<file path="config.mk">
export PLATFORM = ihp-sg13g2
export DESIGN_NAME = dmem_arbiter
export DESIGN_NICKNAME = d
export VERILOG_FILES = /design/src/rtl/dmem_arb_pkg.sv /design/src/rtl/dmem_arbiter_starve_counter.sv /design/src/rtl/dmem_arbiter.sv
export SDC_FILE = /design/constraint.sdc
export NUM_CORES = 1
export LEC_CHECK = 0
export ABC_CLOCK_PERIOD_IN_PS = 900
export BUFFER_PORTS_ARGS = -buffer_cell sg13g2_buf_2
export CAP_MARGIN = 20
export CORE_MARGIN = 24
export CORE_UTILIZATION = 35
export CTS_CLUSTER_SIZE = 7
export DETAILED_ROUTE_END_ITERATION = 16
export PLACE_DENSITY = 0.73
export REMOVE_ABC_BUFFERS = 1
export SKIP_CTS_REPAIR_TIMING = 1
export SLEW_MARGIN = 20
export SYNTH_ARGS = -nofsm -noshare
export SYNTH_HDL_FRONTEND = slang
export SYNTH_SLANG_ARGS = --single-unit
</file>
<file path="constraint.sdc">
create_clock -name clk -period 0.9 [get_ports clk]
set_input_delay 0.09 -clock clk [delete_from_list [all_inputs] [get_ports clk]]
set_output_delay 0.09 -clock clk [all_outputs]
set_load 0.01 [all_outputs]
</file>
<file path="src/rtl/dmem_arb_pkg.sv">
// dmem_arb_pkg: shared types for the data-RAM arbiter.
//   arb_state_t : arbiter FSM state (IDLE issues grants, RD_WAIT waits for
//                 the RAM read data, ACK is the host completion cycle).
package dmem_arb_pkg;

    typedef enum logic [1:0] {
        IDLE,
        RD_WAIT,
        ACK
    } arb_state_t;

endpackage

</file>
<file path="src/rtl/dmem_arbiter_starve_counter.sv">
// starve_counter: saturating host-wait counter.
//   clk, reset_n : clock, asynchronous active-low reset
//   clr          : clear to zero (takes priority over inc)
//   inc          : count up by one, holding at max_wait
//   at_max       : count has reached max_wait
module starve_counter #(
    parameter int unsigned max_wait = 4
) (
    input  logic clk,
    input  logic reset_n,
    input  logic clr,
    input  logic inc,
    output logic at_max
);

    localparam int unsigned cw = $clog2(max_wait + 1);

    logic [cw-1:0] count;

    assign at_max = (count == cw'(max_wait));

    always_ff @(posedge clk or negedge reset_n) begin
        if (!reset_n) begin
            count <= '0;
        end else if (clr) begin
            count <= '0;
        end else if (inc && !at_max) begin
            count <= count + 1'b1;
        end
    end

endmodule

</file>
<file path="src/rtl/dmem_arbiter.sv">
// dmem_arbiter: shares the single-port synchronous data RAM between the core
// (TOS-addressed load/store) and a host/debug port. Host accesses use free
// cycles, or steal one cycle from a busy core after max_wait cycles of waiting.
//   core_mem_read/write, core_daddr, core_dD : core memory request
//   core_mem_read_g/write_g                  : core enables, gated on a steal
//   wait_state                               : core stall (combinational)
//   host_req/we/addr/wdata                   : host request, held until ack
//   host_ack, host_rdata                     : completion pulse and read data
//   daddr, dwrite, dD, dQ                    : RAM port (dQ one cycle late)
module dmem_arbiter #(
    parameter int unsigned width       = 16,
    parameter int unsigned daddr_width = 8,
    parameter int unsigned max_wait    = 4
) (
    input  logic                   clk,
    input  logic                   reset_n,
    input  logic                   core_mem_read,
    input  logic                   core_mem_write,
    input  logic [daddr_width-1:0] core_daddr,
    input  logic [width-1:0]       core_dD,
    output logic                   core_mem_read_g,
    output logic                   core_mem_write_g,
    output logic                   wait_state,
    input  logic                   host_req,
    input  logic                   host_we,
    input  logic [daddr_width-1:0] host_addr,
    input  logic [width-1:0]       host_wdata,
    output logic                   host_ack,
    output logic [width-1:0]       host_rdata,
    output logic [daddr_width-1:0] daddr,
    output logic                   dwrite,
    output logic [width-1:0]       dD,
    input  logic [width-1:0]       dQ
);

    import dmem_arb_pkg::*;

    arb_state_t state;
    logic       core_busy;
    logic       rd_pending;
    logic       grant;
    logic       forced;
    logic       at_max;

    assign core_busy = core_mem_read | core_mem_write;

    // rd_pending marks the cycle in which the core consumes dQ from its own
    // read; stealing the port then would hand it the host's data instead.
    assign grant  = (state == IDLE) && host_req && !rd_pending &&
                    (!core_busy || at_max);
    assign forced = grant && core_busy;

    assign wait_state       = forced;
    assign core_mem_read_g  = core_mem_read  && !forced;
    assign core_mem_write_g = core_mem_write && !forced;

    assign daddr  = grant ? host_addr  : core_daddr;
    assign dwrite = grant ? host_we    : core_mem_write_g;
    assign dD     = grant ? host_wdata : core_dD;

    starve_counter #(
        .max_wait(max_wait)
    ) u_starve (
        .clk    (clk),
        .reset_n(reset_n),
        .clr    (grant),
        .inc    ((state == IDLE) && host_req && !grant),
        .at_max (at_max)
    );

    always_ff @(posedge clk or negedge reset_n) begin
        if (!reset_n) begin
            state      <= IDLE;
            rd_pending <= 1'b0;
            host_ack   <= 1'b0;
            host_rdata <= '0;
        end else begin
            rd_pending <= core_mem_read_g;
            host_ack   <= 1'b0;
            case (state)
                IDLE: begin
                    if (grant) begin
                        if (host_we) begin
                            state    <= ACK;
                            host_ack <= 1'b1;
                        end else begin
                            state <= RD_WAIT;
                        end
                    end
                end
                RD_WAIT: begin
                    host_rdata <= dQ;
                    host_ack   <= 1'b1;
                    state      <= ACK;
                end
                ACK: begin
                    state <= IDLE;
                end
                default: begin
                    state <= IDLE;
                end
            endcase
        end
    end

endmodule

</file>
# Yosys cells after proc, flatten, opt, wreduce, memory -nomap -nowiden
# Index checks and enable logic that the tools add are counted.
totals:
  in_bits: 70
  mem_count: 0
  latch_bits: 0
  romBits: 0
  wordCells: 37
  ff_bits: 23
  output_inout_bits: 45
  ramBits: 0
classes:
  mul: 0
  n_eq_ne: 3
  addsub: 1
  reduce_logical: 16
  magnitude_cmp: 0
  n_div: 0
  muxes: 11
  bitwise: 1
  shifts: 0
ops:
  columns: ["operator", "n"]
  rows:
  - ["2-to-1 mux 16 bit", 1]
  - ["logical AND 1 bit", 8]
  - ["2-to-1 mux 8 bit", 1]
  - ["2-to-1 mux 3 bit", 2]
  - ["zero test 1 bit", 5]
  - ["2-to-1 mux 2 bit", 2]
  - ["one-hot mux 2 bit (2 select lines)", 1]
  - ["adder 3 x 1 -> 3 bit (second input constant)", 1]
  - ["== test 3 bit (second input constant)", 1]
  - ["2-to-1 mux 1 bit", 3]
  - ["== test 2 x 1 -> 1 bit (second input constant)", 1]
  - ["zero test 2 bit", 1]
  - ["!= test 2 bit (second input constant)", 1]
  - ["one-hot mux 1 bit (2 select lines)", 1]
  - ["nonzero test 2 bit", 1]
  - ["logical OR 1 bit", 1]
  - ["bitwise OR 1 bit", 1]

# Depth between registers and ports, before layout
# Gate-level depths: netlist (run 1).
depth:
  ltp_word: 9
  mapped_depth: 6
  ltp_nobuf: 4

# By module
# From an unflattened synthesis (run 1), not the netlist that was laid out.
unflattened:
  cells_unflattened: 99
  area_unflattened_um2: 2284.3
by_module_without_submodules:
  columns: ["mod", "instances", "seq_area_each_um2", "area_each_um2", "cells_per_inst"]
  rows:
  - ["dmem_arbiter", 1, 979.8, 2030.3, 85]
  - ["starve_counter", 1, 147.0, 254.0, 14]

# Worst setup path after synthesis (run 1)
# Ideal clock, no wire load.
synth_timing:
  kind: "register to output"
  from: "register u_starve.count[2]"
  to: "output dD[0]"
  path_buffers: 2
  required_time_ns: 0.810
  path_stages_with_launch: 7
  t_arrival_ns: 0.839
  setup_slack_ns: -0.029
  cell_sequence: "dfrbpq_1 -> nor2b_2 -> a21oi_1 -> or3_1 -> buf_8 -> buf_16 -> mux2_1"
synth_between:
  elab_chain_cells: 4
synth_rtl:
  columns: ["item", "line", "text"]
  rows:
  - ["start, declared", "dmem_arbiter_starve_counter.sv:18", "logic [cw-1:0] count;"]
  - ["start signal, assigned", "dmem_arbiter_starve_counter.sv:28", "count <= count + 1'b1;"]
  - ["== test 3 bit", "dmem_arbiter_starve_counter.sv:20", "assign at_max = (count == cw'(max_wait));"]
  - ["logical OR 1 bit", "dmem_arbiter.sv:50", "(!core_busy || at_max);"]
  - ["logical AND 1 bit", "dmem_arbiter.sv:49", "assign grant = (state == IDLE) && host_req && !rd_pending &&"]
  - ["2-to-1 mux 16 bit", "dmem_arbiter.sv:59", "assign dD = grant ? host_wdata : core_dD;"]
  - ["end, declared", "dmem_arbiter.sv:32", "output logic [width-1:0] dD,"]
# No other way between the ends.

# Worst setup path after layout (run 1)
layout_timing:
  from: "register u_starve.count[2]"
  to: "output daddr[1]"
layout_between:
  elab_chain_cells: 4
layout_rtl:
  columns: ["item", "line", "text"]
  rows:
  - ["== test 3 bit", "dmem_arbiter_starve_counter.sv:20", null]
  - ["logical OR 1 bit", "dmem_arbiter.sv:50", null]
  - ["logical AND 1 bit", "dmem_arbiter.sv:49", null]
  - ["2-to-1 mux 8 bit", "dmem_arbiter.sv:57", "assign daddr = grant ? host_addr : core_daddr;"]
  - ["end, declared", "dmem_arbiter.sv:30", "output logic [daddr_width-1:0] daddr,"]
# No other way between the ends.

==> metrics.csv, run 1 <==
stage;metric;value;unit
status;status;finished, violations left;
status;failing checks;setup timing;
setup_path;Cell Chain, Critical Path;nor2b_2 -> a21oi_1 -> or3_2 -> buf_4 -> mux2_1 -> buf_2;
place;dpl hpwl;6.23;mm
floorplan;Starting Density;0.379;
clock_tree;CTS Buffer Depth;2;
clock_tree;H-tree Lvls;2;
setup_path;Crit Path Max Fanout;8;
timing;Max Clock Skew;0.00297;ns
pwr;leakage;197;nW
timing;Max Freq;827;MHz
drt;WL per Instance;29.1;um
drt;via count;1202;
global_routing;first-pass GRT wire length;10.0;mm
clock_tree;CTS tree;done;
layout;ANT cells;0;
layout;Total Nets Final;314;
drt;DRT Pass-1 Iters;4;
clock_tree;CTS Sinks;23;
floorplan;IO Pins;115;
synth;post-synthesis sequential area ratio;0.481;
timing;final setup violation count;31;
clock_tree;CTS buffer count;5;
global_routing;GRT Max-Usage Layer;Metal3;
global_routing;largest net degree at the start of global routing;9;
synth;most frequently used flop master after synthesis;dfrbpq_1;
global_routing;Metal3 global-route usage;0.127;
timing;post-layout min period;1.21;ns
drt;drt first-iter violations;44;
layout;share of cells above drive strength 1;0.539;
drt;wire length on Metal2;2.39;mm
global_routing;initial antenna violation count;0;
setup_path;crit path max-delay cell type;or3_2;
synth;synth top area cells;dfrbpq_1 48%, mux2_1 31%, buf_16 5.8%, nand3_1 1.6%, o21ai_1 1.6%;
global_routing;global route overflow;0;
floorplan;Tap Cells;0;
setup_path;Setup CP Type;reg -> out;
global_routing;Tot GR Track Use;0.0551;
layout;Area Growth Syn to Fin;50.1;%
synth;Mapped Cells;102;
setup_path;CP max stage delay;0.21;ns
timing;relative slew slack;0.922;
floorplan;Rows;20;
layout;Layout Cells excl Fill;243;
global_routing;vias in the first global route;1403;
timing;Final Hold Viols;0;
timing;Final Cycle Share;1.34;
synth;Yosys reg bits;23;
synth;Synth top area share;0.481;
setup_path;CP startpoint kind;register;
timing;final setup margin;-0.309;ns
timing;Slew @ Worst Pin;0.196;ns
timing;max-fanout violation count;0;
synth;Syn Area/Cell;22.9;um2
place;placed inst area;0.00340;mm2
run;max-cap viol count;0;
synth;Ys Warns;1;
floorplan;chip width;130;um
setup_path;WP data arrival;1.12;ns
synth;Yosys top cell by area;dfrbpq_1;
synth;synthesized area;0.00234;mm2
synth;Synth cell types;20;
drt;vias per cell;4.95;
worst_hold_path;Hold Path Class;in -> reg;
clock_tree;root buf cell;buf_4;
drt;Post-DRT Antenna Nets;0;
drt;DRC;0;
layout;layout filler cell count;318;
timing;RSZ-0062 raised after global routing;true;
global_routing;GR Metal2 Demand/Resource;0.0870;
layout;design area;0.00351;mm2
synth;cell with the most instances after synthesis;mux2_1;
place;RD Place Congestion;0.621;
synth;commonest cells in the synthesized netlist;40 x mux2_1, 23 x dfrbpq_1, 4 x nand3_1, 4 x nor2_1, 4 x o21ai_1;
drt;Metal4 wire len;11;um
drt;routed wire length;7.08;mm
pwr;pwr dens;1010;mW/mm2
setup_path;crit end category;primary output;
setup_path;Required @ worst endpoint;0.81;ns
pwr;Max VDD drop;3.66;mV
floorplan;die height;130;um
clock_tree;clock slew at reported path FFs;0.04;ns
timing;Slew Limit Fails;0;
global_routing;Metal4 usage;0;
floorplan;placeable core area;0.00617;mm2
floorplan;DIE AREA;0.0168;mm2
drt;Metal3 Wirelength;4.68;mm
place;Post-Place Cells;235;
clock_tree;worst skew pair latency;0.19;ns
place;I/O Buffers;114;
==> logic make-up (layout without fill, tap and decap cells) <==
| kind of cell | count (synthesis) | in the layout | synth area share |
|---|---|---|---|
| muxes | 41 | 41 | 0.319 |
| AOI/OAI and AO/OA | 8 | 8 | 0.0326 |
| DFF | 23 | 23 | 0.481 |
| and+or+nand+nor | 21 | 21 | 0.0845 |
| buffers and inverters | 9 | 150 | 0.0829 |
==> layout make-up <==
| class | instances | area (um2) | area share |
|---|---|---|---|
| clock inverters | 1 | 5.44 | 0.00155 |
| flip-flops and latches | 23 | 1130 | 0.321 |
| inverters | 3 | 16.3 | 0.00465 |
| multi-input cells | 70 | 1030 | 0.293 |
| repair buffers | 141 | 1260 | 0.360 |
| clock buffers | 5 | 72.6 | 0.0207 |
==> sequential cells by signal, summed over array words and instances, names as in the netlist <==
register / count
host_rdata: 16
rd_pending: 1
state: 2
u_starve.count: 3
host_ack: 1
==> through the flow <==
step	hold WS, ns	setup WS (ns)	total power, W	setup TNS [ns]	utilization
global route	0.0265	-0.392	0.00372	-10.77	0.569
finish	0.0341	-0.309	0.00354	-8.34	0.569
floorplan	0.146	-0.299	0.00253	-12.54	-
detailed placement	0.230	-0.157	0.00314	-4.00	0.551
global placement	0.222	-0.116	0.00313	-2.73	0.551
CTS	0.0301	-0.369	0.00357	-10.06	0.564
==> layer usage <==
layer / part of all wire / vias to the layer above
Metal2: 0.34 / 537
Metal3: 0.66 / 4
Metal1: - / 661
Metal5: 0 / -
Metal4: 0.0016 / 0
==> layout by cell type (no fill, tap or decap), types with 2 or more instances in the layout <==
master,n
buf_2,116
mux2_1,40
dfrbpq_1,23
buf_1,21
buf_4,9
nor2_1,4
inv_1,4
o21ai_1,4
nand3_1,4
and2_1,3
a21oi_1,3
nor2b_1,2
==> worst paths after layout <==
check	from	depth (start not counted)	end	slack, ns
min in group asynchronous	reset_n	1	u_starve.count[1]	0.12
worst min register to register	host_rdata[11]	1	host_rdata[11]	0.32
worst min-delay path	host_we	2	state[0]	0.03
max in group asynchronous	reset_n	2	rd_pending	0.52
worst max register to register	u_starve.count[2]	6	host_ack	-0.08
worst max-delay path	u_starve.count[2]	6	daddr[1]	-0.31
==> power breakdown <==
| part | total (W) | internal, W | switching, W |
|---|---|---|---|
| clock network | 0.000418 | 0.000208 | 0.000210 |
| logic | 0.00108 | 0.000625 | 0.000453 |
| registers | 0.00204 | 0.00193 | 0.000118 |
==> worst max-delay path, delay by kind of cell, from the launching register on <==
kind | cells | cell delay, ns
multiplexers | 1 | 0.14
flip-flops | 1 | 0.19
buffers and inverters | 2 | 0.22
AO/OA/AOI/OAI | 1 | 0.06
AND/OR/NAND/NOR | 2 | 0.32
(Power assumes the default switching activity.)
==> run 2: changes to the inputs <==
Settings changed: ABC_AREA set to 1.
==> metrics.csv, run 2 <==
stage;metric;value;unit
setup_path;CP startpoint kind;register;
clock_tree;root buf cell;buf_4;
pwr;Clock Power Share;0.110;
timing;relative slew slack;0.921;
synth;Syn Area/Cell;15.0;um2
layout;ANT cells;0;
timing;final setup margin;-0.247;ns
clock_tree;worst skew pair latency;0.19;ns
drt;via count;1341;
synth;cell with the most instances after synthesis;nand2_1;
global_routing;first-pass GRT wire length;10.0;mm
floorplan;Tap Cells;0;
worst_hold_path;Hold Path Class;in -> reg;
timing;Max Freq;872;MHz
synth;Mapped Cells;157;
timing;Final Hold Viols;0;
drt;vias per cell;4.50;
timing;Final Cycle Share;1.27;
floorplan;IO Pins;115;
timing;Slew Limit Fails;0;
layout;most frequent cells in the layout;120 x buf_2, 34 x nand2_1, 33 x inv_1;
setup_path;crit end category;primary output;
place;dpl hpwl;6.17;mm
drt;routed wire length;6.95;mm
pwr;leakage;201;nW
timing;max-fanout violation count;0;
synth;commonest cells in the synthesized netlist;36 x nand2_1, 32 x inv_1, 27 x o21ai_1;
drt;Post-DRT Antenna Nets;0;
floorplan;die height;130;um
layout;commonest non-fill, non-tap cell in the layout;buf_2;
floorplan;Rows;21;
global_routing;vias in the first global route;1459;
layout;Reg with most FFs;host_rdata;
layout;Area Growth Syn to Fin;55.7;%
clock_tree;CTS buffer count;5;
floorplan;Starting Density;0.363;
global_routing;Tot GR Track Use;0.0541;
floorplan;DIE AREA;0.0169;mm2
drt;WL per Instance;23.3;um
drt;DRC;0;
pwr;Seq pwr share;0.560;
place;I/O Buffers;114;
status;status;finished, violations left;
clock_tree;CTS Sinks;23;
place;dpl ws;-0.0595;ns
pwr;Net Sw Frac;0.236;
global_routing;largest net degree at the start of global routing;9;
clock_tree;CTS tree;done;
setup_path;WP data arrival;1.06;ns
global_routing;initial antenna violation count;0;
synth;synth top area cells;dfrbpq_1 48%, mux2_1 12%, nand2_1 11%, o21ai_1 10%, inv_1 7.4%;
timing;setup TNS;-5.86;ns
floorplan;placeable core area;0.00648;mm2
setup_path;Required @ worst endpoint;0.81;ns
synth;Ys Warns;1;
setup_path;Setup CP Type;reg -> out;
clock_tree;H-tree Lvls;2;
run;max-cap viol count;0;
drt;DRT Pass-1 Iters;4;
layout;max FFs per register;16;
pwr;pwr dens;1020;mW/mm2
synth;post-synthesis sequential area ratio;0.479;
layout;Total Nets Final;369;
timing;RSZ-0062 raised after global routing;true;
clock_tree;clock slew at reported path FFs;0.05;ns
synth;Yosys reg bits;23;
global_routing;global route overflow;0;
pwr;combinational power share;0.330;
timing;Slew @ Worst Pin;0.197;ns
drt;drt first-iter violations;40;
synth;Synth top area share;0.479;
clock_tree;CTS Buffer Depth;2;
timing;final setup violation count;28;
status;failing checks;setup timing;
place;RD Place Congestion;0.608;
setup_path;R2R setup slack;0.06;ns
timing;Max Clock Skew;0.00610;ns
synth;most frequently used flop master after synthesis;dfrbpq_1;
setup_path;Crit Path Max Fanout;8;
layout;Regs by FF count;host_rdata x16, u_starve.count x3, state x2;
pwr;Max VDD drop;11.0;mV
floorplan;chip width;130;um
synth;synthesized area;0.00235;mm2
pwr;internal power;0.00286;W
synth;Yosys top cell by area;dfrbpq_1;
synth;Synth cell types;18;
layout;final core occ;0.566;
timing;post-layout min period;1.15;ns
layout;share of cells above drive strength 1;0.470;
pwr;Design Power;0.00375;W
pwr;Net Sw Power;0.000886;W
==> run 2: cell count changes in the layout (fill, tap and decap cells not counted), sizes merged <==
cell,previous run,this run
inv,4,33
mux2,41,16
nor2,5,3
or3,2,0
a21o,1,0
nand2b,1,2
xnor2,0,1
a21oi,3,1
nand2,1,37
o21ai,4,27
buf,146,148
and2,3,0
nor3,2,1
nor2b,3,2
==> run 2: cells by family after synthesis <==
| logic type | Yosys count | synth area share |
|---|---|---|
| simple gates | 49 | 0.163 |
| buf+inv | 40 | 0.121 |
| compound gates | 28 | 0.108 |
| flops | 23 | 0.479 |
| mux | 16 | 0.123 |
| xor+xnor | 1 | 0.00617 |
==> run 2: through the flow <==
stage,instances,area [um2],hold slack (ns)
after floorplan,149,2240,0.146
after global placement,291,3540,0.213
after detailed placement,291,3540,0.216
after CTS,297,3620,0.0149
after global routing,298,3660,0.00714
final,298,3660,0.0181
==> run 2: worst paths after layout <==
path / to / cells after the start / from
max in group asynchronous: host_rdata[3] / 2 / reset_n
min reg2reg: host_rdata[12] / 1 / host_rdata[12]
max reg2reg: host_ack / 6 / state[1]
max: dD[7] / 8 / state[1]
min: state[0] / 2 / host_we
min in group asynchronous: host_rdata[13] / 1 / reset_n
==> run 2: routing by layer <==
metal	vias up	wire [um]	global-route usage
Metal1	789	-	-
Metal4	0	22	0
Metal2	548	3320	0.117
Metal3	4	3600	0.101
Metal5	-	0	0
==> run 2: layout make-up <==
cell class	count	area, um2
fillers	369	2810
repair buffers	143	1320
flip-flops and latches	23	1130
multi-input cells	94	958
inverters	32	174
clock buffers	5	72.6
clock inverters	1	5.44
==> run 2: worst max-delay path, cell delays in order (launching register included) <==
cell and delay (ns):
dfrbpq_2 0.19, nor2_2 0.05, nand3_1 0.08, inv_1 0.06, nand2_2 0.08, buf_8 0.10
buf_4 0.08, o21ai_1 0.10, buf_2 0.11
==> run 2: power by group through the flow <==
stage	logic (W)	clock network [W]	registers [W]
2_1_floorplan	0.000467	0	0.00219
3_3_place_gp	0.00123	0	0.00211
3_5_place_dp	0.00123	0	0.00212
4_1_cts	0.00125	0.000419	0.00210
5_1_grt	0.00138	0.000453	0.00213
6_report	0.00124	0.000411	0.00210
